File: src/rtl/k005297_pkg.sv
// rtl/k005297_pkg.sv - command encodings, status bit map and state codes for the k005297 command register
`timescale 1ns/1ps
package k005297_pkg;

    // Command byte, bits [1:0]
    localparam logic [1:0] CMD_ABORT   = 2'b00;
    localparam logic [1:0] CMD_READ    = 2'b01;
    localparam logic [1:0] CMD_WRITE   = 2'b10;
    localparam logic [1:0] CMD_ILLEGAL = 2'b11;
    localparam int         CMD_IRQ_EN_BIT = 7;

    // Status byte bit positions
    localparam int STAT_BUSY     = 0;
    localparam int STAT_RDREQ    = 1;
    localparam int STAT_WRREQ    = 2;
    localparam int STAT_DONE     = 3;
    localparam int STAT_OVERRUN  = 4;
    localparam int STAT_ERROR    = 5;
    localparam int STAT_SYS_ERR  = 6;
    localparam int STAT_IRQ_PEND = 7;

    // Command register states
    typedef logic [2:0] cmdreg_state_t;
    localparam cmdreg_state_t ST_IDLE = 3'd0;
    localparam cmdreg_state_t ST_ARM  = 3'd1;
    localparam cmdreg_state_t ST_PEND = 3'd2;
    localparam cmdreg_state_t ST_ACPT = 3'd3;
    localparam cmdreg_state_t ST_ERR  = 3'd4;

    // Sticky status flags that clear when the CPU finishes a read
    typedef struct packed {
        logic error;
        logic overrun;
        logic done;
    } cmdreg_flags_t;

    function automatic logic is_page_cmd(input logic [1:0] code);
        return (code == CMD_READ) || (code == CMD_WRITE);
    endfunction

endpackage

File: src/rtl/k005297_cmdreg_sync.sv
// rtl/k005297_cmdreg_sync.sv - multi-stage synchronizer for an active-low CPU strobe with edge pulses
`timescale 1ns/1ps
module k005297_cmdreg_sync #(
    parameter int STAGES = 2
) (
    input  logic i_MCLK,
    input  logic i_RST_n,
    input  logic i_strobe_n,
    output logic o_level_n,
    output logic o_rise,
    output logic o_fall
);

    logic [STAGES-1:0] sync_q;
    logic              prev_q;

    // Shift the raw strobe through the synchronizer; keep one extra flop for edge detection
    always_ff @(posedge i_MCLK or negedge i_RST_n) begin
        if (!i_RST_n) begin
            sync_q <= '1;
            prev_q <= 1'b1;
        end else begin
            sync_q <= {sync_q[STAGES-2:0], i_strobe_n};
            prev_q <= sync_q[STAGES-1];
        end
    end

    assign o_level_n = sync_q[STAGES-1];
    assign o_rise    = sync_q[STAGES-1] & ~prev_q;
    assign o_fall    = ~sync_q[STAGES-1] & prev_q;

endmodule

File: src/rtl/k005297_cmdreg.sv
// rtl/k005297_cmdreg.sv - CPU command/status register feeding the bubble FSM; IRQ output under K005297_CMDREG_IRQ_EN
`timescale 1ns/1ps
module k005297_cmdreg
    import k005297_pkg::*;
#(
    parameter int DBUS_W      = 8,
    parameter int SYNC_STAGES = 2
) (
    input  logic              i_MCLK,
    input  logic              i_RST_n,
    input  logic              i_CLK2M_PCEN_n,
    input  logic [19:0]       i_ROT20_n,
    input  logic              i_CS_n,
    input  logic              i_WR_n,
    input  logic              i_RD_n,
    input  logic              i_AB,
    input  logic [DBUS_W-1:0] i_DB,
    output logic [DBUS_W-1:0] o_DB,
    output logic              o_DB_OE,
    output logic              o_CMDREG_RDREQ,
    output logic              o_CMDREG_WRREQ,
    input  logic              i_CMDREG_RST_n,
    input  logic              i_FSMERR_RESTART_n,
    input  logic              i_CMD_ACCEPTED_n,
    input  logic              i_SYS_ERR_FLAG,
    output logic              o_BUSY,
    output logic              o_IRQ_n
);

    logic wr_level_n, wr_rise, wr_fall;
    logic rd_level_n, rd_rise, rd_fall;

    k005297_cmdreg_sync #(.STAGES(SYNC_STAGES)) u_wr_sync (
        .i_MCLK     (i_MCLK),
        .i_RST_n    (i_RST_n),
        .i_strobe_n (i_CS_n | i_WR_n),
        .o_level_n  (wr_level_n),
        .o_rise     (wr_rise),
        .o_fall     (wr_fall)
    );

    k005297_cmdreg_sync #(.STAGES(SYNC_STAGES)) u_rd_sync (
        .i_MCLK     (i_MCLK),
        .i_RST_n    (i_RST_n),
        .i_strobe_n (i_CS_n | i_RD_n),
        .o_level_n  (rd_level_n),
        .o_rise     (rd_rise),
        .o_fall     (rd_fall)
    );

    // Only the PLA sample slot of the phase ring matters here
    logic unused_rot;
    assign unused_rot = ^{i_ROT20_n[19:10], i_ROT20_n[8:0]};

    logic [DBUS_W-1:0] wr_data_q;
    logic [DBUS_W-1:0] cmd_q;
    logic              wr_ab_q;
    logic              rd_ab_q;
    cmdreg_state_t     state_q, state_d;
    logic              kind_rd_q, kind_rd_d;
    logic              rdreq_q, rdreq_d;
    logic              wrreq_q, wrreq_d;
    cmdreg_flags_t     flags_q, flags_set;
    logic [DBUS_W-1:0] db_q;
    logic              oe_q;
    logic              irq_pend;
    logic [DBUS_W-1:0] status_w;

    // Register select is taken at the start of an access; data follows the bus until the strobe ends
    always_ff @(posedge i_MCLK or negedge i_RST_n) begin
        if (!i_RST_n) begin
            wr_data_q <= '0;
            wr_ab_q   <= 1'b0;
            rd_ab_q   <= 1'b0;
        end else begin
            if (!wr_level_n) wr_data_q <= i_DB;
            if (wr_fall)     wr_ab_q   <= i_AB;
            if (rd_fall)     rd_ab_q   <= i_AB;
        end
    end

    logic [1:0] cmd_code;
    logic       commit, cmd_rw, cmd_abort, cmd_ill;
    logic       fsm_en, ev_err, ev_acc, ev_done, pla_free, status_rd;

    assign commit    = wr_rise & wr_ab_q;
    assign cmd_code  = wr_data_q[1:0];
    assign cmd_rw    = commit & is_page_cmd(cmd_code);
    assign cmd_abort = commit & (cmd_code == CMD_ABORT);
    assign cmd_ill   = commit & (cmd_code == CMD_ILLEGAL);

    assign fsm_en    = ~i_CLK2M_PCEN_n;
    assign ev_err    = fsm_en & ~i_FSMERR_RESTART_n;
    assign ev_acc    = fsm_en & ~i_CMD_ACCEPTED_n;
    assign ev_done   = fsm_en & ~i_CMDREG_RST_n;
    assign pla_free  = fsm_en & i_ROT20_n[9];
    assign status_rd = rd_rise & ~rd_ab_q;

    // Next-state: FSM error restart dominates; CPU commits act at once, FSM strobes only on the 2MHz enable
    always_comb begin
        state_d           = state_q;
        kind_rd_d         = kind_rd_q;
        rdreq_d           = rdreq_q;
        wrreq_d           = wrreq_q;
        flags_set         = '0;
        flags_set.overrun = cmd_ill | (cmd_rw & (state_q != ST_IDLE));
        if (ev_err) begin
            state_d         = ST_ERR;
            rdreq_d         = 1'b0;
            wrreq_d         = 1'b0;
            flags_set.error = 1'b1;
        end else begin
            case (state_q)
                ST_IDLE: begin
                    if (cmd_rw) begin
                        state_d   = ST_ARM;
                        kind_rd_d = (cmd_code == CMD_READ);
                    end
                end
                ST_ARM: begin
                    if (cmd_abort) begin
                        state_d = ST_IDLE;
                    end else if (pla_free) begin
                        state_d = ST_PEND;
                        rdreq_d = kind_rd_q;
                        wrreq_d = ~kind_rd_q;
                    end
                end
                ST_PEND: begin
                    if (cmd_abort) begin
                        state_d = ST_IDLE;
                        rdreq_d = 1'b0;
                        wrreq_d = 1'b0;
                    end else if (ev_acc) begin
                        state_d = ST_ACPT;
                    end
                end
                ST_ACPT: begin
                    if (ev_done) begin
                        state_d        = ST_IDLE;
                        rdreq_d        = 1'b0;
                        wrreq_d        = 1'b0;
                        flags_set.done = 1'b1;
                    end
                end
                ST_ERR: begin
                    if (cmd_abort || status_rd) state_d = ST_IDLE;
                end
                default: begin
                    state_d = ST_IDLE;
                    rdreq_d = 1'b0;
                    wrreq_d = 1'b0;
                end
            endcase
        end
    end

    // State, request outputs and the last command byte
    always_ff @(posedge i_MCLK or negedge i_RST_n) begin
        if (!i_RST_n) begin
            state_q   <= ST_IDLE;
            kind_rd_q <= 1'b0;
            rdreq_q   <= 1'b0;
            wrreq_q   <= 1'b0;
            cmd_q     <= '0;
        end else begin
            state_q   <= state_d;
            kind_rd_q <= kind_rd_d;
            rdreq_q   <= rdreq_d;
            wrreq_q   <= wrreq_d;
            if (commit) cmd_q <= wr_data_q;
        end
    end

    // Sticky flags: a new event in the same cycle as the read-end clear keeps the flag set
    always_ff @(posedge i_MCLK or negedge i_RST_n) begin
        if (!i_RST_n) begin
            flags_q <= '0;
        end else begin
            flags_q.done    <= flags_set.done    | (flags_q.done    & ~rd_rise);
            flags_q.overrun <= flags_set.overrun | (flags_q.overrun & ~rd_rise);
            flags_q.error   <= flags_set.error   | (flags_q.error   & ~rd_rise);
        end
    end

`ifdef K005297_CMDREG_IRQ_EN
    logic irq_n_q;

    assign irq_pend = (flags_q.done | flags_q.error) & cmd_q[CMD_IRQ_EN_BIT];

    // Registered interrupt line
    always_ff @(posedge i_MCLK or negedge i_RST_n) begin
        if (!i_RST_n) irq_n_q <= 1'b1;
        else          irq_n_q <= ~irq_pend;
    end

    assign o_IRQ_n = irq_n_q;
`else
    assign irq_pend = 1'b0;
    assign o_IRQ_n  = 1'b1;
`endif

    always_comb begin
        status_w                = '0;
        status_w[STAT_BUSY]     = (state_q != ST_IDLE);
        status_w[STAT_RDREQ]    = rdreq_q;
        status_w[STAT_WRREQ]    = wrreq_q;
        status_w[STAT_DONE]     = flags_q.done;
        status_w[STAT_OVERRUN]  = flags_q.overrun;
        status_w[STAT_ERROR]    = flags_q.error;
        status_w[STAT_SYS_ERR]  = i_SYS_ERR_FLAG;
        status_w[STAT_IRQ_PEND] = irq_pend;
    end

    // Read port: drive while the synchronized read strobe is low, idle at zero otherwise
    always_ff @(posedge i_MCLK or negedge i_RST_n) begin
        if (!i_RST_n) begin
            db_q <= '0;
            oe_q <= 1'b0;
        end else if (!rd_level_n) begin
            db_q <= i_AB ? cmd_q : status_w;
            oe_q <= 1'b1;
        end else begin
            db_q <= '0;
            oe_q <= 1'b0;
        end
    end

    assign o_DB           = db_q;
    assign o_DB_OE        = oe_q;
    assign o_CMDREG_RDREQ = rdreq_q;
    assign o_CMDREG_WRREQ = wrreq_q;
    assign o_BUSY         = (state_q != ST_IDLE);

endmodule
File: config.mk
export PLATFORM = ihp-sg13g2
export DESIGN_NAME = k005297_cmdreg
export DESIGN_NICKNAME = d
export VERILOG_FILES = /design/src/rtl/k005297_pkg.sv /design/src/rtl/k005297_cmdreg_sync.sv /design/src/rtl/k005297_cmdreg.sv
export SDC_FILE = /design/constraint.sdc
export NUM_CORES = 1
export LEC_CHECK = 0
export ABC_AREA = 1
export BUFFER_PORTS_ARGS = -buffer_cell sg13g2_buf_2
export CORE_AREA = 24 24 153 105
export DETAILED_ROUTE_END_ITERATION = 7
export DIE_AREA = 0 0 177 129
export HOLD_SLACK_MARGIN = 0.02
export PLACE_DENSITY_LB_ADDON = 0.25
export SETUP_SLACK_MARGIN = 0.3
export SLEW_MARGIN = 20
export SYNTH_ARGS = -nofsm -noshare
export SYNTH_HDL_FRONTEND = slang
export SYNTH_SLANG_ARGS = --single-unit
File: constraint.sdc
create_clock -name i_MCLK -period 1.6 [get_ports i_MCLK]
set_clock_uncertainty 0.05 [all_clocks]
set_input_delay 0.32 -clock i_MCLK [delete_from_list [all_inputs] [get_ports i_MCLK]]
set_output_delay 0.32 -clock i_MCLK [all_outputs]
set_load 0.05 [all_outputs]
File: ihp-sg13g2_excerpts/config.mk
# From ihp-sg13g2/config.mk (excerpt)
# A value set with ?= is a default, which the design's own settings replace.
export DONT_USE_CELLS += \
sg13g2_lgcp_1 \
sg13g2_sighold \
sg13g2_slgcp_1 \
sg13g2_dfrbp_2
export IO_PLACER_V ?= Metal2
export IO_PLACER_H ?= Metal3
export MIN_ROUTING_LAYER    ?= Metal2
export MAX_ROUTING_LAYER    ?= Metal5
File: ihp-sg13g2_excerpts/tech.lef
# From ihp-sg13g2/lef/sg13g2_tech.lef (excerpt)
LAYER Metal2
  TYPE ROUTING ;
  DIRECTION VERTICAL ;
  PITCH 0.48 ;
  WIDTH 0.20 ;
END Metal2
LAYER Metal3
  TYPE ROUTING ;
  DIRECTION HORIZONTAL ;
  PITCH 0.42 ;
  WIDTH 0.20 ;
END Metal3
LAYER Metal4
  TYPE ROUTING ;
  DIRECTION VERTICAL ;
  PITCH 0.48 ;
  WIDTH 0.20 ;
END Metal4
LAYER Metal5
  TYPE ROUTING ;
  DIRECTION HORIZONTAL ;
  PITCH 0.42 ;
  WIDTH 0.20 ;
END Metal5
# From ihp-sg13g2/lef/sg13g2_stdcell.lef (excerpt)
SITE CoreSite
  CLASS CORE ;
  SIZE 0.48 BY 3.78 ;
END CoreSite
File: ihp-sg13g2_excerpts/setRC.tcl
# From ihp-sg13g2/setRC.tcl (excerpt)
# Resistance in kohm and capacitance in pF, per um of wire. Final timing uses extracted values instead.
set_layer_rc -layer Metal2 -resistance 2.53519E-03 -capacitance 1.69121E-04
set_layer_rc -layer Metal3 -resistance 1.54329E-03 -capacitance 1.82832E-04
set_layer_rc -layer Metal4 -resistance 6.31424E-04 -capacitance 1.66454E-04
set_layer_rc -layer Metal5 -resistance 6.84051E-04 -capacitance 8.57431E-05
set_wire_rc -signal -resistance 2.07259E-03 -capacitance 1.73072E-04
set_wire_rc -clock -resistance 2.48603E-03 -capacitance 1.44812E-04
File: ihp-sg13g2_excerpts/cells.lib
/* Excerpt of the cell library that the flow read, with its values unchanged. Cells: for some kinds
   of gate, the type with the most total area after synthesis of run 1. Some cells of the worst
   setup path after synthesis of run 1 are included. Delay tables are given for some arcs of that
   path. Everything else is left out. */
/* ihp-sg13g2/lib/sg13g2_stdcell_typ_1p20V_25C.lib */
library (sg13g2_stdcell_typ_1p20V_25C) {
  delay_model : table_lookup;
  capacitive_load_unit (1,pf);
  leakage_power_unit : "1pW";
  time_unit : "1ns";
  voltage_unit : "1V";
  nom_temperature : 25;
  nom_voltage : 1.2;
  operating_conditions (sg13g2_stdcell_typ_1p20V_25C) {
    process : 1;
    temperature : 25;
    voltage : 1.2;
  }
  lu_table_template (TIMING_DELAY_7x7ds1) {
    variable_1 : input_net_transition;
    variable_2 : total_output_net_capacitance;
  }
  cell (sg13g2_a21oi_2) {
    area : 14.5152;
    pin (Y) {
      direction : "output";
      function : "!((A1*A2)+B1)";
      max_capacitance : 0.6;
      timing () {
        related_pin : "A2";
        timing_sense : negative_unate;
        timing_type : combinational;
        cell_fall (TIMING_DELAY_7x7ds1) {
          index_1 ("0.0186, 0.0966, 0.174, 0.3294, 0.6408, 1.263, 2.5074");
          index_2 ("0.001, 0.0468, 0.078, 0.1296, 0.216, 0.36, 0.6");
          values ( \
            "0.0407251, 0.137925, 0.202065, 0.307787, 0.48467, 0.778815, 1.269", \
            "0.0687005, 0.175312, 0.239961, 0.345859, 0.522582, 0.817359, 1.30722", \
            "0.0866366, 0.20758, 0.274904, 0.381935, 0.558917, 0.853367, 1.34405", \
            "0.11129, 0.26087, 0.336004, 0.449969, 0.630277, 0.925324, 1.41572", \
            "0.144108, 0.344108, 0.436008, 0.566609, 0.763178, 1.06845, 1.56157", \
            "0.187736, 0.467709, 0.587161, 0.751876, 0.984449, 1.32542, 1.84446", \
            "0.247789, 0.635837, 0.80511, 1.02643, 1.32488, 1.7403, 2.3329" \
          );
        }
      }
    }
    pin (A1) {
      direction : "input";
      capacitance : 0.00581304;
    }
    pin (A2) {
      direction : "input";
      capacitance : 0.00608028;
    }
    pin (B1) {
      direction : "input";
      capacitance : 0.00564011;
    }
  }
  cell (sg13g2_dfrbpq_1) {
    area : 48.9888;
    cell_leakage_power : 510.516;
    pin (Q) {
      direction : "output";
      function : "IQ";
      max_capacitance : 0.3;
    }
    pin (CLK) {
      direction : "input";
      capacitance : 0.00276968;
    }
    pin (D) {
      direction : "input";
      capacitance : 0.00141962;
    }
    pin (RESET_B) {
      direction : "input";
      capacitance : 0.00508666;
    }
    ff (IQ,IQN) {
      clear : "RESET_B'";
      clocked_on : "CLK";
      next_state : "D";
    }
  }
  cell (sg13g2_mux2_1) {
    area : 18.144;
    cell_leakage_power : 246.339;
    pin (X) {
      direction : "output";
      function : "(!S*A0)+(S*A1)";
      max_capacitance : 0.3;
    }
    pin (A0) {
      direction : "input";
      capacitance : 0.00278055;
    }
    pin (A1) {
      direction : "input";
      capacitance : 0.00288461;
    }
    pin (S) {
      direction : "input";
      capacitance : 0.00505031;
    }
  }
  cell (sg13g2_nand2_1) {
    area : 7.2576;
    cell_leakage_power : 81.2456;
    pin (Y) {
      direction : "output";
      function : "!(A*B)";
      max_capacitance : 0.3;
      timing () {
        related_pin : "A";
        timing_sense : negative_unate;
        timing_type : combinational;
        cell_fall (TIMING_DELAY_7x7ds1) {
          index_1 ("0.0186, 0.0966, 0.174, 0.3294, 0.6408, 1.263, 2.5074");
          index_2 ("0.001, 0.0234, 0.039, 0.0648, 0.108, 0.18, 0.3");
          values ( \
            "0.0301493, 0.124142, 0.187883, 0.29313, 0.469409, 0.762919, 1.25192", \
            "0.0529312, 0.165599, 0.230177, 0.335584, 0.511926, 0.805905, 1.2946", \
            "0.0657727, 0.201198, 0.27019, 0.377409, 0.55381, 0.84744, 1.33675", \
            "0.083334, 0.257155, 0.338092, 0.455491, 0.636576, 0.930417, 1.41947", \
            "0.108238, 0.339725, 0.442995, 0.58445, 0.789091, 1.09727, 1.58804", \
            "0.142924, 0.458353, 0.594399, 0.778627, 1.03151, 1.38982, 1.91688", \
            "0.191579, 0.617376, 0.80621, 1.05328, 1.38733, 1.84044, 2.47157" \
          );
        }
      }
    }
    pin (A) {
      direction : "input";
      capacitance : 0.00288593;
    }
    pin (B) {
      direction : "input";
      capacitance : 0.00297812;
    }
  }
  cell (sg13g2_nor2_2) {
    area : 10.8864;
    pin (Y) {
      direction : "output";
      function : "!(A+B)";
      max_capacitance : 0.3;
      timing () {
        related_pin : "B";
        timing_sense : negative_unate;
        timing_type : combinational;
        cell_rise (TIMING_DELAY_7x7ds1) {
          index_1 ("0.0186, 0.0966, 0.174, 0.3294, 0.6408, 1.263, 2.5074");
          index_2 ("0.001, 0.0234, 0.039, 0.0648, 0.108, 0.18, 0.3");
          values ( \
            "0.0310609, 0.0993172, 0.144975, 0.219761, 0.344584, 0.552478, 0.899323", \
            "0.0515849, 0.133242, 0.179925, 0.255235, 0.380412, 0.588677, 0.935714", \
            "0.062146, 0.161613, 0.212425, 0.289809, 0.415365, 0.623506, 0.970105", \
            "0.0767924, 0.204997, 0.266687, 0.354271, 0.486423, 0.696637, 1.04305", \
            "0.0960221, 0.26652, 0.346924, 0.456857, 0.612191, 0.839146, 1.19266", \
            "0.121341, 0.34647, 0.454533, 0.599503, 0.797765, 1.07213, 1.46405", \
            "0.153764, 0.45101, 0.594452, 0.790402, 1.05603, 1.41106, 1.90204" \
          );
        }
      }
    }
    pin (A) {
      direction : "input";
      capacitance : 0.00580332;
    }
    pin (B) {
      direction : "input";
      capacitance : 0.00560432;
    }
  }
  cell (sg13g2_o21ai_1) {
    area : 9.072;
    cell_leakage_power : 126.64;
    pin (Y) {
      direction : "output";
      function : "!((A1+A2)*B1)";
      max_capacitance : 0.3;
    }
    pin (A1) {
      direction : "input";
      capacitance : 0.00337155;
    }
    pin (A2) {
      direction : "input";
      capacitance : 0.0033406;
    }
    pin (B1) {
      direction : "input";
      capacitance : 0.00320963;
    }
  }
}
* Cells and area after synthesis of run 1, for the excerpt's cell types
Instances and area:
- dfrbpq_1 | number 42, area of all instances 2057.5 um2
- nand2_1 | number 43, area of all instances 312.1 um2
- o21ai_1 | number 22, area of all instances 199.6 um2
- mux2_1 | number 7, area of all instances 127.0 um2
- nor2_2 | number 3, area of all instances 32.7 um2
- a21oi_2 | number 1, area of all instances 14.5 um2
- other types (12) | number 63, area of all instances 484.4 um2
- total | number 181, area of all instances 3227.8 um2

* Slew, load and delay along the worst setup path after synthesis of run 1
No wires, ideal clock.
Start of the path: path kind reg2reg, launch clock arrival 0.0000 ns
Arcs:
- dfrbpq_1 | timing arc CLK -> Q, edge in and out rise -> fall, slew at the input 0.0000 ns, fanout 6, load capacitance 0.0175 pF, cell delay 0.1856 ns
- inv_1 | timing arc A -> Y, edge in and out fall -> rise, slew at the input 0.0617 ns, fanout 3, load capacitance 0.0092 pF, cell delay 0.0594 ns
- nand3_1 | timing arc C -> Y, edge in and out rise -> fall, slew at the input 0.0526 ns, fanout 4, load capacitance 0.0612 pF, cell delay 0.4314 ns
- nor2_2 | timing arc B -> Y, edge in and out fall -> rise, slew at the input 0.5093 ns, fanout 3, load capacitance 0.0122 pF, cell delay 0.1642 ns
- a21oi_2 | timing arc A2 -> Y, edge in and out rise -> fall, slew at the input 0.1451 ns, fanout 3, load capacitance 0.0113 pF, cell delay 0.1059 ns
- nand2_2 | timing arc B -> Y, edge in and out fall -> rise, slew at the input 0.0654 ns, fanout 3, load capacitance 0.0088 pF, cell delay 0.0522 ns
- nand2_1 | timing arc A -> Y, edge in and out rise -> fall, slew at the input 0.0399 ns, fanout 1, load capacitance 0.0028 pF, cell delay 0.0445 ns
- nand2_1 | timing arc A -> Y, edge in and out fall -> rise, slew at the input 0.0360 ns, fanout 1, load capacitance 0.0014 pF, cell delay 0.0287 ns
At the end point: arrival 1.0718 ns, data required time 1.4320 ns, setup slack 0.3601 ns

==> results.json, run 1 <==
{
  "cts_root_buf": "buf_4",
  "cts_tree": "built",
  "cts_made_buffers": 9,
  "maxCapViolations": 0,
  "cts-resized-gates": 0,
  "grt_setup_unrepaired": "false",
  "placedInstanceArea_um2": 3570,
  "holdPathEnd": "u_rd_sync.sync_q[1]",
  "post_route_cells_drive_above_1_share_pct": 20.0,
  "area_growth_pct": 15.8,
  "min_path_cells": 0,
  "syn_nets": 220,
  "design_area_um2": 3740,
  "drv_fanout": 0,
  "final_cell_mix": "nand2_1, dfrbpq_1, buf_2, inv_1, o21ai_1",
  "power_density_nw_per_um2": 709,
  "synth_area_leader_cell": "dfrbpq_1",
  "io_pins": 52,
  "dieArea_um2": 22800,
  "top_usage_layer": "Metal2",
  "gr-usage-metal3_pct": 6.16,
  "firstDrtPassIters": 4,
  "drtIter0Drc": 53,
  "start_util_pct": 33.2,
  "grt.total_usage_pct": 3.36,
  "overflow": 0,
  "drc": 0,
  "layout_commonest_cell": "nand2_1",
  "max_freq_mhz": 847,
  "status": "complete, no violations",
  "tightest_slew_ps": 310,
  "power.share.sequential_pct": 65.4,
  "switchingPower_w": 0.000600,
  "yosysSeqAreaShare_pct": 63.7,
  "routed_wl_um": 5290,
  "r2r_cells": 7,
  "syn-cell-area_um2": 3230,
  "coreArea_um2": 9730,
  "clk_latency_ps": 230,
  "clockBufferDepth": 2,
  "p_int_w": 0.00205,
  "synth_area_per_cell_um2": 17.8,
  "r2r-end": "o_CMDREG_RDREQ",
  "yosys_warnings": 1,
  "p_total_w": 0.00265,
  "reg2reg_from": "state_q[2]",
  "dp_slack_ps": 350,
  "dp_hpwl_um": 4070,
  "avgViaCountPerCell": 5.40,
  "worstPathArrival_ps": 810,
  "start_kind": "register",
  "yosys_register_bits": 42,
  "gp_congestion": 0.485,
  "fin_util_pct": 38.4,
  "cts_max_level": 3,
  "crit_fanout": 6,
  "hold_viol": 0,
  "tns_ps": 0,
  "grt_start_max_net_pins": 9,
  "n_antenna_cell": 0,
  "clock_sinks": 42,
  "end_kind": "output port",
  "min_path_type": "reg -> reg",
  "final_nets": 270,
  "clkTransAtPathRegs_ps": 50,
  "path_class": "reg -> out",
  "clkPwrFrac_pct": 17.4,
  "ff2ff_setup_slack_ps": 510,
  "metal4_usage_pct": 0,
  "finalCritPeriodShare_pct": 73.8,
  "drtAntennaViolNets": 0,
  "cp.required_ps": 1230,
  "vdd_drop_max_uv": 4130,
  "wl_per_cell_um": 22.5,
  "swShare_pct": 22.6,
  "syn_inst": 181,
  "power_leakage_nw": 390,
  "nFillCells": 618,
  "worst_slack_ps": 419,
  "row_count": 20,
  "die_h_um": 129,
  "relSlewSlack_pct": 87.7,
  "yosysUniqueCellTypes": 18,
  "taps": 0,
  "vias": 1270,
  "p_comb_share_pct": 17.3,
  "grt_pass1_wl_um": 8150,
  "die_w_um": 177,
  "antenna_found_initial": 0,
  "drv_slew": 0,
  "use_metal2_pct": 7.43,
  "yosys-top-cells-area": "dfrbpq_1, nand2_1, o21ai_1",
  "finalSetupViolCount": 0,
  "fin_crit_ps": 1180,
  "hold_start": "u_rd_sync.sync_q[0]",
  "io_buffers": 31,
  "synth_top_area_share_pct": 63.7,
  "grt_pass1_vias": 1353
}
## worst max-delay path, cell delays in order, from the launching register on
cell and delay (ps):
dfrbpq_1 230, inv_1 70, nand3_1 110, buf_2 170
## cells by family after synthesis
family | synth area share (%)
buffers and inverters | 3.88
multiplexers | 3.93
other | 0.225
AND/OR/NAND/NOR | 20.7
AO/OA/AOI/OAI | 7.48
flip-flops | 63.7
## power groups by stage
stage / registers, W / clock network [W] / logic, W
6_report: 0.00173 / 0.000460 / 0.000458
5_1_grt: 0.00175 / 0.000512 / 0.000512
4_1_cts: 0.00173 / 0.000475 / 0.000463
3_5_place_dp: 0.00175 / 0 / 0.000455
3_3_place_gp: 0.00175 / 0 / 0.000456
2_1_floorplan: 0.00179 / 0 / 0.000275
## Yosys cell counts (all sizes together)
library cell,count
tiehi,1
buf,3
nand3,10
nor2b,4
a21oi,4
mux2,7
inv,19
o21ai,22
nand4,2
nand2b,2
nand3b,1
dfrbpq,42
nor3,4
nand2,45
nor2,15
## registers in the layout, summed over array words and instances (netlist names)
| register | count |
|---|---|
| wr_data_q | 8 |
| o_DB_OE | 1 |
| o_CMDREG_WRREQ | 1 |
| u_rd_sync.sync_q | 2 |
| o_CMDREG_RDREQ | 1 |
| rd_ab_q | 1 |
| flags_q | 3 |
| wr_ab_q | 1 |
| u_wr_sync.prev_q | 1 |
| cmd_q | 8 |
| state_q | 3 |
| kind_rd_q | 1 |
| u_rd_sync.prev_q | 1 |
| u_wr_sync.sync_q | 2 |
| o_DB | 8 |
## area by class of cell
class,instances,area (um2),area share (%)
repair buffers,42,368,9.85
flip-flops and latches,42,2060,55.0
clock inverters,6,32.7,0.874
inverters,19,103,2.77
multi-input cells,116,1040,27.8
tie cells,1,7.26,0.194
clock buffers,9,131,3.50
## per-layer routing
metal / part of all wire [%] / wire length (um)
Metal5: 0 / 0
Metal2: 50 / 2640
Metal3: 49 / 2620
Metal4: 0.66 / 35
## timing repair
| action | 4_1_cts | 5_1_grt |
|---|---|---|
| hold buffers | 0 | 0 |
| setup buffers | 1 | 0 |
| hold endpoints to repair | 0 | 0 |
| endpoints found under the setup margin | 1 | 0 |
## how the worst max path moves through the flow
stage	start	to	slack, ps	cells past startpoint
2_1_floorplan	state_q[0]	state_q[0]	360	7
3_3_place_gp	i_CLK2M_PCEN_n	o_CMDREG_RDREQ	370	9
3_5_place_dp	i_CLK2M_PCEN_n	o_CMDREG_RDREQ	350	9
4_1_cts	state_q[1]	o_BUSY	410	3
5_1_grt	state_q[1]	o_BUSY	320	3
6_report	state_q[0]	o_BUSY	420	3
## metrics by stage
step / cells / hold slack, ps
after global routing: 235 / 131
after global placement: 219 / 134
final: 235 / 146
after floorplan: 181 / 134
after detailed placement: 219 / 134
after CTS: 235 / 143
Power figures use the tool's default switching activity.
==> run 2, diff against run 1 <==
==> constraint.sdc (replaced) <==
create_clock -name i_MCLK -period 1.2 [get_ports i_MCLK]
set_clock_uncertainty 0.05 [all_clocks]
set_input_delay 0.24 -clock i_MCLK [delete_from_list [all_inputs] [get_ports i_MCLK]]
set_output_delay 0.24 -clock i_MCLK [all_outputs]
set_load 0.05 [all_outputs]
==> results.json, run 2 (same netlist as run 1, synthesis figures left out) <==
{
  "hold_start": "i_WR_n",
  "cts_made_buffers": 9,
  "n_antenna_cell": 0,
  "power_leakage_nw": 372,
  "vdd_drop_max_uv": 6600,
  "grt_pass1_wl_um": 9200,
  "dp_slack_ps": 125,
  "hold_viol": 0,
  "power_density_nw_per_um2": 921,
  "clk_latency_ps": 240,
  "dp_hpwl_um": 4280,
  "start_kind": "register",
  "relSlewSlack_pct": 90.3,
  "drv_slew": 0,
  "reg2reg_from": "state_q[2]",
  "area_growth_pct": 27.7,
  "r2r-end": "o_CMDREG_WRREQ",
  "dp_cells": 219,
  "drv_fanout": 0,
  "vias": 1369,
  "drc": 0,
  "path_class": "reg -> reg",
  "overflow": 0,
  "r2r_cells": 8,
  "status": "complete, no violations",
  "max_freq_mhz": 947,
  "holdBufCountCts": 0,
  "clkTransAtPathRegs_ps": 50,
  "cts_root_buf": "buf_4",
  "antenna_found_initial": 0,
  "grt_pass1_vias": 1470,
  "cts_tree": "built",
  "fin_util_pct": 42.4,
  "clock_sinks": 42,
  "avgViaCountPerCell": 5.37,
  "min_path_cells": 2,
  "cp.required_ps": 1270,
  "drtIter0Drc": 48,
  "final_nets": 289,
  "finalSetupViolCount": 0,
  "drtAntennaViolNets": 0,
  "grt_start_max_net_pins": 9,
  "finalCritPeriodShare_pct": 88.0,
  "start_util_pct": 33.2,
  "grt.total_usage_pct": 3.70,
  "holdPathEnd": "u_wr_sync.sync_q[0]",
  "firstDrtPassIters": 4,
  "end_kind": "register",
  "clockBufferDepth": 2,
  "fin_crit_ps": 1060,
  "maxCapViolations": 0,
  "fin_cells": 255,
  "io_buffers": 31,
  "coreArea_um2": 9730,
  "grt_setup_unrepaired": "true",
  "tns_ps": 0,
  "worstPathArrival_ps": 1120,
  "ff2ff_setup_slack_ps": 140,
  "final_cell_mix": "nand2_1, dfrbpq_1, buf_2, o21ai_1, buf_1",
  "p_total_w": 0.00380,
  "die_h_um": 129,
  "tightest_slew_ps": 244,
  "post_route_cells_drive_above_1_share_pct": 32.2,
  "min_path_type": "in -> reg",
  "die_w_um": 177,
  "row_count": 20,
  "routed_wl_um": 6020,
  "taps": 0,
  "io_pins": 52,
  "worst_slack_ps": 144,
  "crit_fanout": 3,
  "wl_per_cell_um": 23.6,
  "dieArea_um2": 22800,
  "gp_congestion": 0.491,
  "cts_max_level": 3
}
==> run 2: changes by cell type in the layout (fill, tap and decap cells not counted), sizes merged <==
| cell | change |
|---|---|
| buf | +20 |
==> run 2: worst max path at each step <==
stage | start | endpoint | slack [ps] | cells past startpoint
2_1_floorplan | state_q[1] | state_q[0] | 2 | 7
3_3_place_gp | i_CLK2M_PCEN_n | o_CMDREG_WRREQ | 120 | 9
3_5_place_dp | i_CLK2M_PCEN_n | o_CMDREG_RDREQ | 120 | 9
4_1_cts | state_q[0] | o_BUSY | 180 | 3
5_1_grt | state_q[2] | o_CMDREG_WRREQ | 70 | 8
6_report | state_q[2] | o_CMDREG_WRREQ | 140 | 8
==> run 2: repair_timing <==
item,CTS,global route
setup buffers,15,5
endpoints found under the setup margin,24,20
pin swaps,9,10
resized for setup,20,20
==> run 2: final cells by class <==
class                   instances  area, um2
multi-input cells             116       1100
clock inverters                 6       32.7
flip-flops and latches         42       2070
tie cells                       1       7.26
repair buffers                 61        650
fillers                       601       5600
inverters                      19        120
clock buffers                  10        138
==> run 2: critical path: stages (launching register included) <==
cell and delay [ps]:
dfrbpq_2 210, buf_1 110, nor2_1 70, nand3_1 120
nand2_1 80, nand2_1 120, nand3_1 90, nand2_1 60
nand2_1 30
==> run 2: stage by stage <==
step / hold WS (ps) / cell area [um2]
finish: 60.3 / 4120
global route: 42.6 / 4120
CTS: 51.7 / 3960
detailed placement: 134 / 3580
global placement: 134 / 3580
floorplan: 134 / 3240
==> run 2: routing by layer <==
layer	wire [um]	vias up	track usage [%]
Metal5	0	-	0
Metal2	3300	589	8.92
Metal1	-	761	-
Metal4	77	0	0
Metal3	2640	19	6.22
==> run 2: power by group <==
group          switching (W)  internal, W
combinational       0.000470     0.000368
sequential          0.000101      0.00223
clock               0.000328     0.000300
total               0.000900      0.00290
==> run 3, diff against run 2 <==
--- a/config.mk
+++ b/config.mk
@@ -6,10 +6,10 @@
 export NUM_CORES = 1
 export LEC_CHECK = 0
 export ABC_AREA = 1
-export BUFFER_PORTS_ARGS = -buffer_cell sg13g2_buf_2
-export CORE_AREA = 24 24 153 105
+export CORE_AREA = 24 24 159 109
 export DETAILED_ROUTE_END_ITERATION = 7
-export DIE_AREA = 0 0 177 129
+export DIE_AREA = 0 0 183 133
+export DONT_BUFFER_PORTS = 1
 export HOLD_SLACK_MARGIN = 0.02
 export PLACE_DENSITY_LB_ADDON = 0.25
 export SETUP_SLACK_MARGIN = 0.3
==> results.json, run 3 (same netlist as run 1, synthesis figures left out) <==
{
  "status": "complete, no violations",
  "grt_setup_unrepaired": "true",
  "grt_start_max_net_pins": 43,
  "final_cell_mix": "dfrbpq_1, nand2_1, o21ai_1, inv_1, buf_1",
  "worstPathCellList": "inv_4 -> nand3_1 -> buf_8",
  "post_route_cells_drive_above_1_share_pct": 28.1,
  "start_kind": "register",
  "clock_sinks": 42,
  "end_kind": "output port",
  "grt_pass1_vias": 1357,
  "path_class": "reg -> out",
  "io_pins": 52,
  "hold_ws_ps": 54.7,
  "multi_input_area_um2": 1140,
  "path_buf_inv": 2,
  "cts_tree": "built",
  "taps": 0,
  "cts_made_buffers": 9,
  "clockBufferDepth": 2,
  "layout_commonest_cell": "dfrbpq_1",
  "tightest_slew_ps": 230,
  "worstPathArrival_ps": 760,
  "drtIter0Drc": 64,
  "grt_pass1_wl_um": 8640,
  "regArea_um2": 2070,
  "fin_cells": 224,
  "wl_per_cell_um": 25.2,
  "drv_slew": 0,
  "fin_crit_ps": 1050,
  "nFillCells": 682,
  "io_buffers": 0,
  "dp_hpwl_um": 3990,
  "relSlewSlack_pct": 90.8,
  "cp.required_ps": 910,
  "avgViaCountPerCell": 5.44,
  "vias": 1219,
  "tns_ps": 0,
  "final_nets": 258,
  "cts_root_buf": "buf_4",
  "startpoint": "state_q[1]",
  "min_path_type": "in -> async",
  "routed_wl_um": 5650,
  "drv_fanout": 0,
  "grt.total_usage_pct": 3.30,
  "finalSetupViolCount": 0,
  "max_freq_mhz": 954,
  "die_h_um": 133,
  "clkTransAtPathRegs_ps": 50,
  "row_count": 21,
  "vdd_drop_max_uv": 9960,
  "coreArea_um2": 10700,
  "gp_congestion": 0.493,
  "overflow": 0,
  "drtAntennaViolNets": 0,
  "critPathSlowestCell": "dfrbpq_2",
  "maxCapViolations": 0,
  "dp_cells": 185,
  "crit_family": "flip-flops",
  "antenna_found_initial": 0,
  "firstDrtPassIters": 2,
  "n_antenna_cell": 0,
  "reg2reg_from": "state_q[1]",
  "hold_viol": 0,
  "start_util_pct": 30.1,
  "finalCritPeriodShare_pct": 87.3,
  "clk_latency_ps": 230,
  "cts_max_level": 3,
  "crit_fanout": 4,
  "drc": 0,
  "slowest_delay_ps": 210,
  "die_w_um": 183,
  "power_leakage_nw": 449,
  "dieArea_um2": 24300,
  "area_growth_pct": 20.1,
  "power_density_nw_per_um2": 951
}
## run 3: cell count changes in the layout (fill, tap and decap cells not counted), moves of 3 or more
cell / previous run / this run
buf_8: 6 / 2
dlygate4sd3_1: 0 / 3
nand2_1: 35 / 29
nand2_2: 10 / 16
buf_2: 31 / 5
buf_1: 22 / 18
## run 3: layout make-up
class                           count  share of cell area, %
Clock inverter                      6                  0.842
Sequential cell                    42                   53.4
Inverter                           19                   3.04
Tie cell                            1                  0.187
Timing Repair Buffer               30                   9.55
Clock buffer                       10                   3.56
Multi-Input combinational cell    116                   29.4
## run 3: report_power, final
part / internal (W) / switching (W)
Combinational: 0.000301 / 0.000360
Sequential: 0.00223 / 0.000170
Clock: 0.000300 / 0.000324
Total: 0.00283 / 0.000853
## run 3: what timing repair did
action / CTS / global route
setup endpoints to repair: 27 / 25
pin swaps: 10 / 14
setup buffers: 13 / 7
resized for setup: 14 / 35
hold buffers: 3 / 0
hold endpoints to repair: 2 / 0
## run 3: per-layer routing
layer	GRT usage [%]	vias up	wire, um
Metal4	0	0	36
Metal3	6.34	6	2790
Metal5	0	-	0
Metal2	6.91	515	2830
Metal1	-	698	-
## run 3: per-stage QoR
step	utilization (%)	cell area (um2)	worst slack, ps	total power, W
5_1_grt	36.2	3880	90.3	0.00387
2_1_floorplan	-	3240	1.65	0.00276
3_3_place_gp	30.6	3270	184	0.00288
4_1_cts	34.1	3650	154	0.00363
6_report	36.2	3880	152	0.00369
3_5_place_dp	30.6	3270	182	0.00289
## run 3: final timing paths
path | end | slack (ps) | cells past startpoint
setup / recovery | o_BUSY | 150 | 3
hold / removal | wr_data_q[3] | 50 | 0
setup reg to reg | state_q[2] | 200 | 8
hold reg to reg | u_wr_sync.sync_q[1] | 150 | 0
max in group asynchronous | o_DB[1] | 1010 | 0
min in group i_MCLK | o_DB[6] | 60 | 2
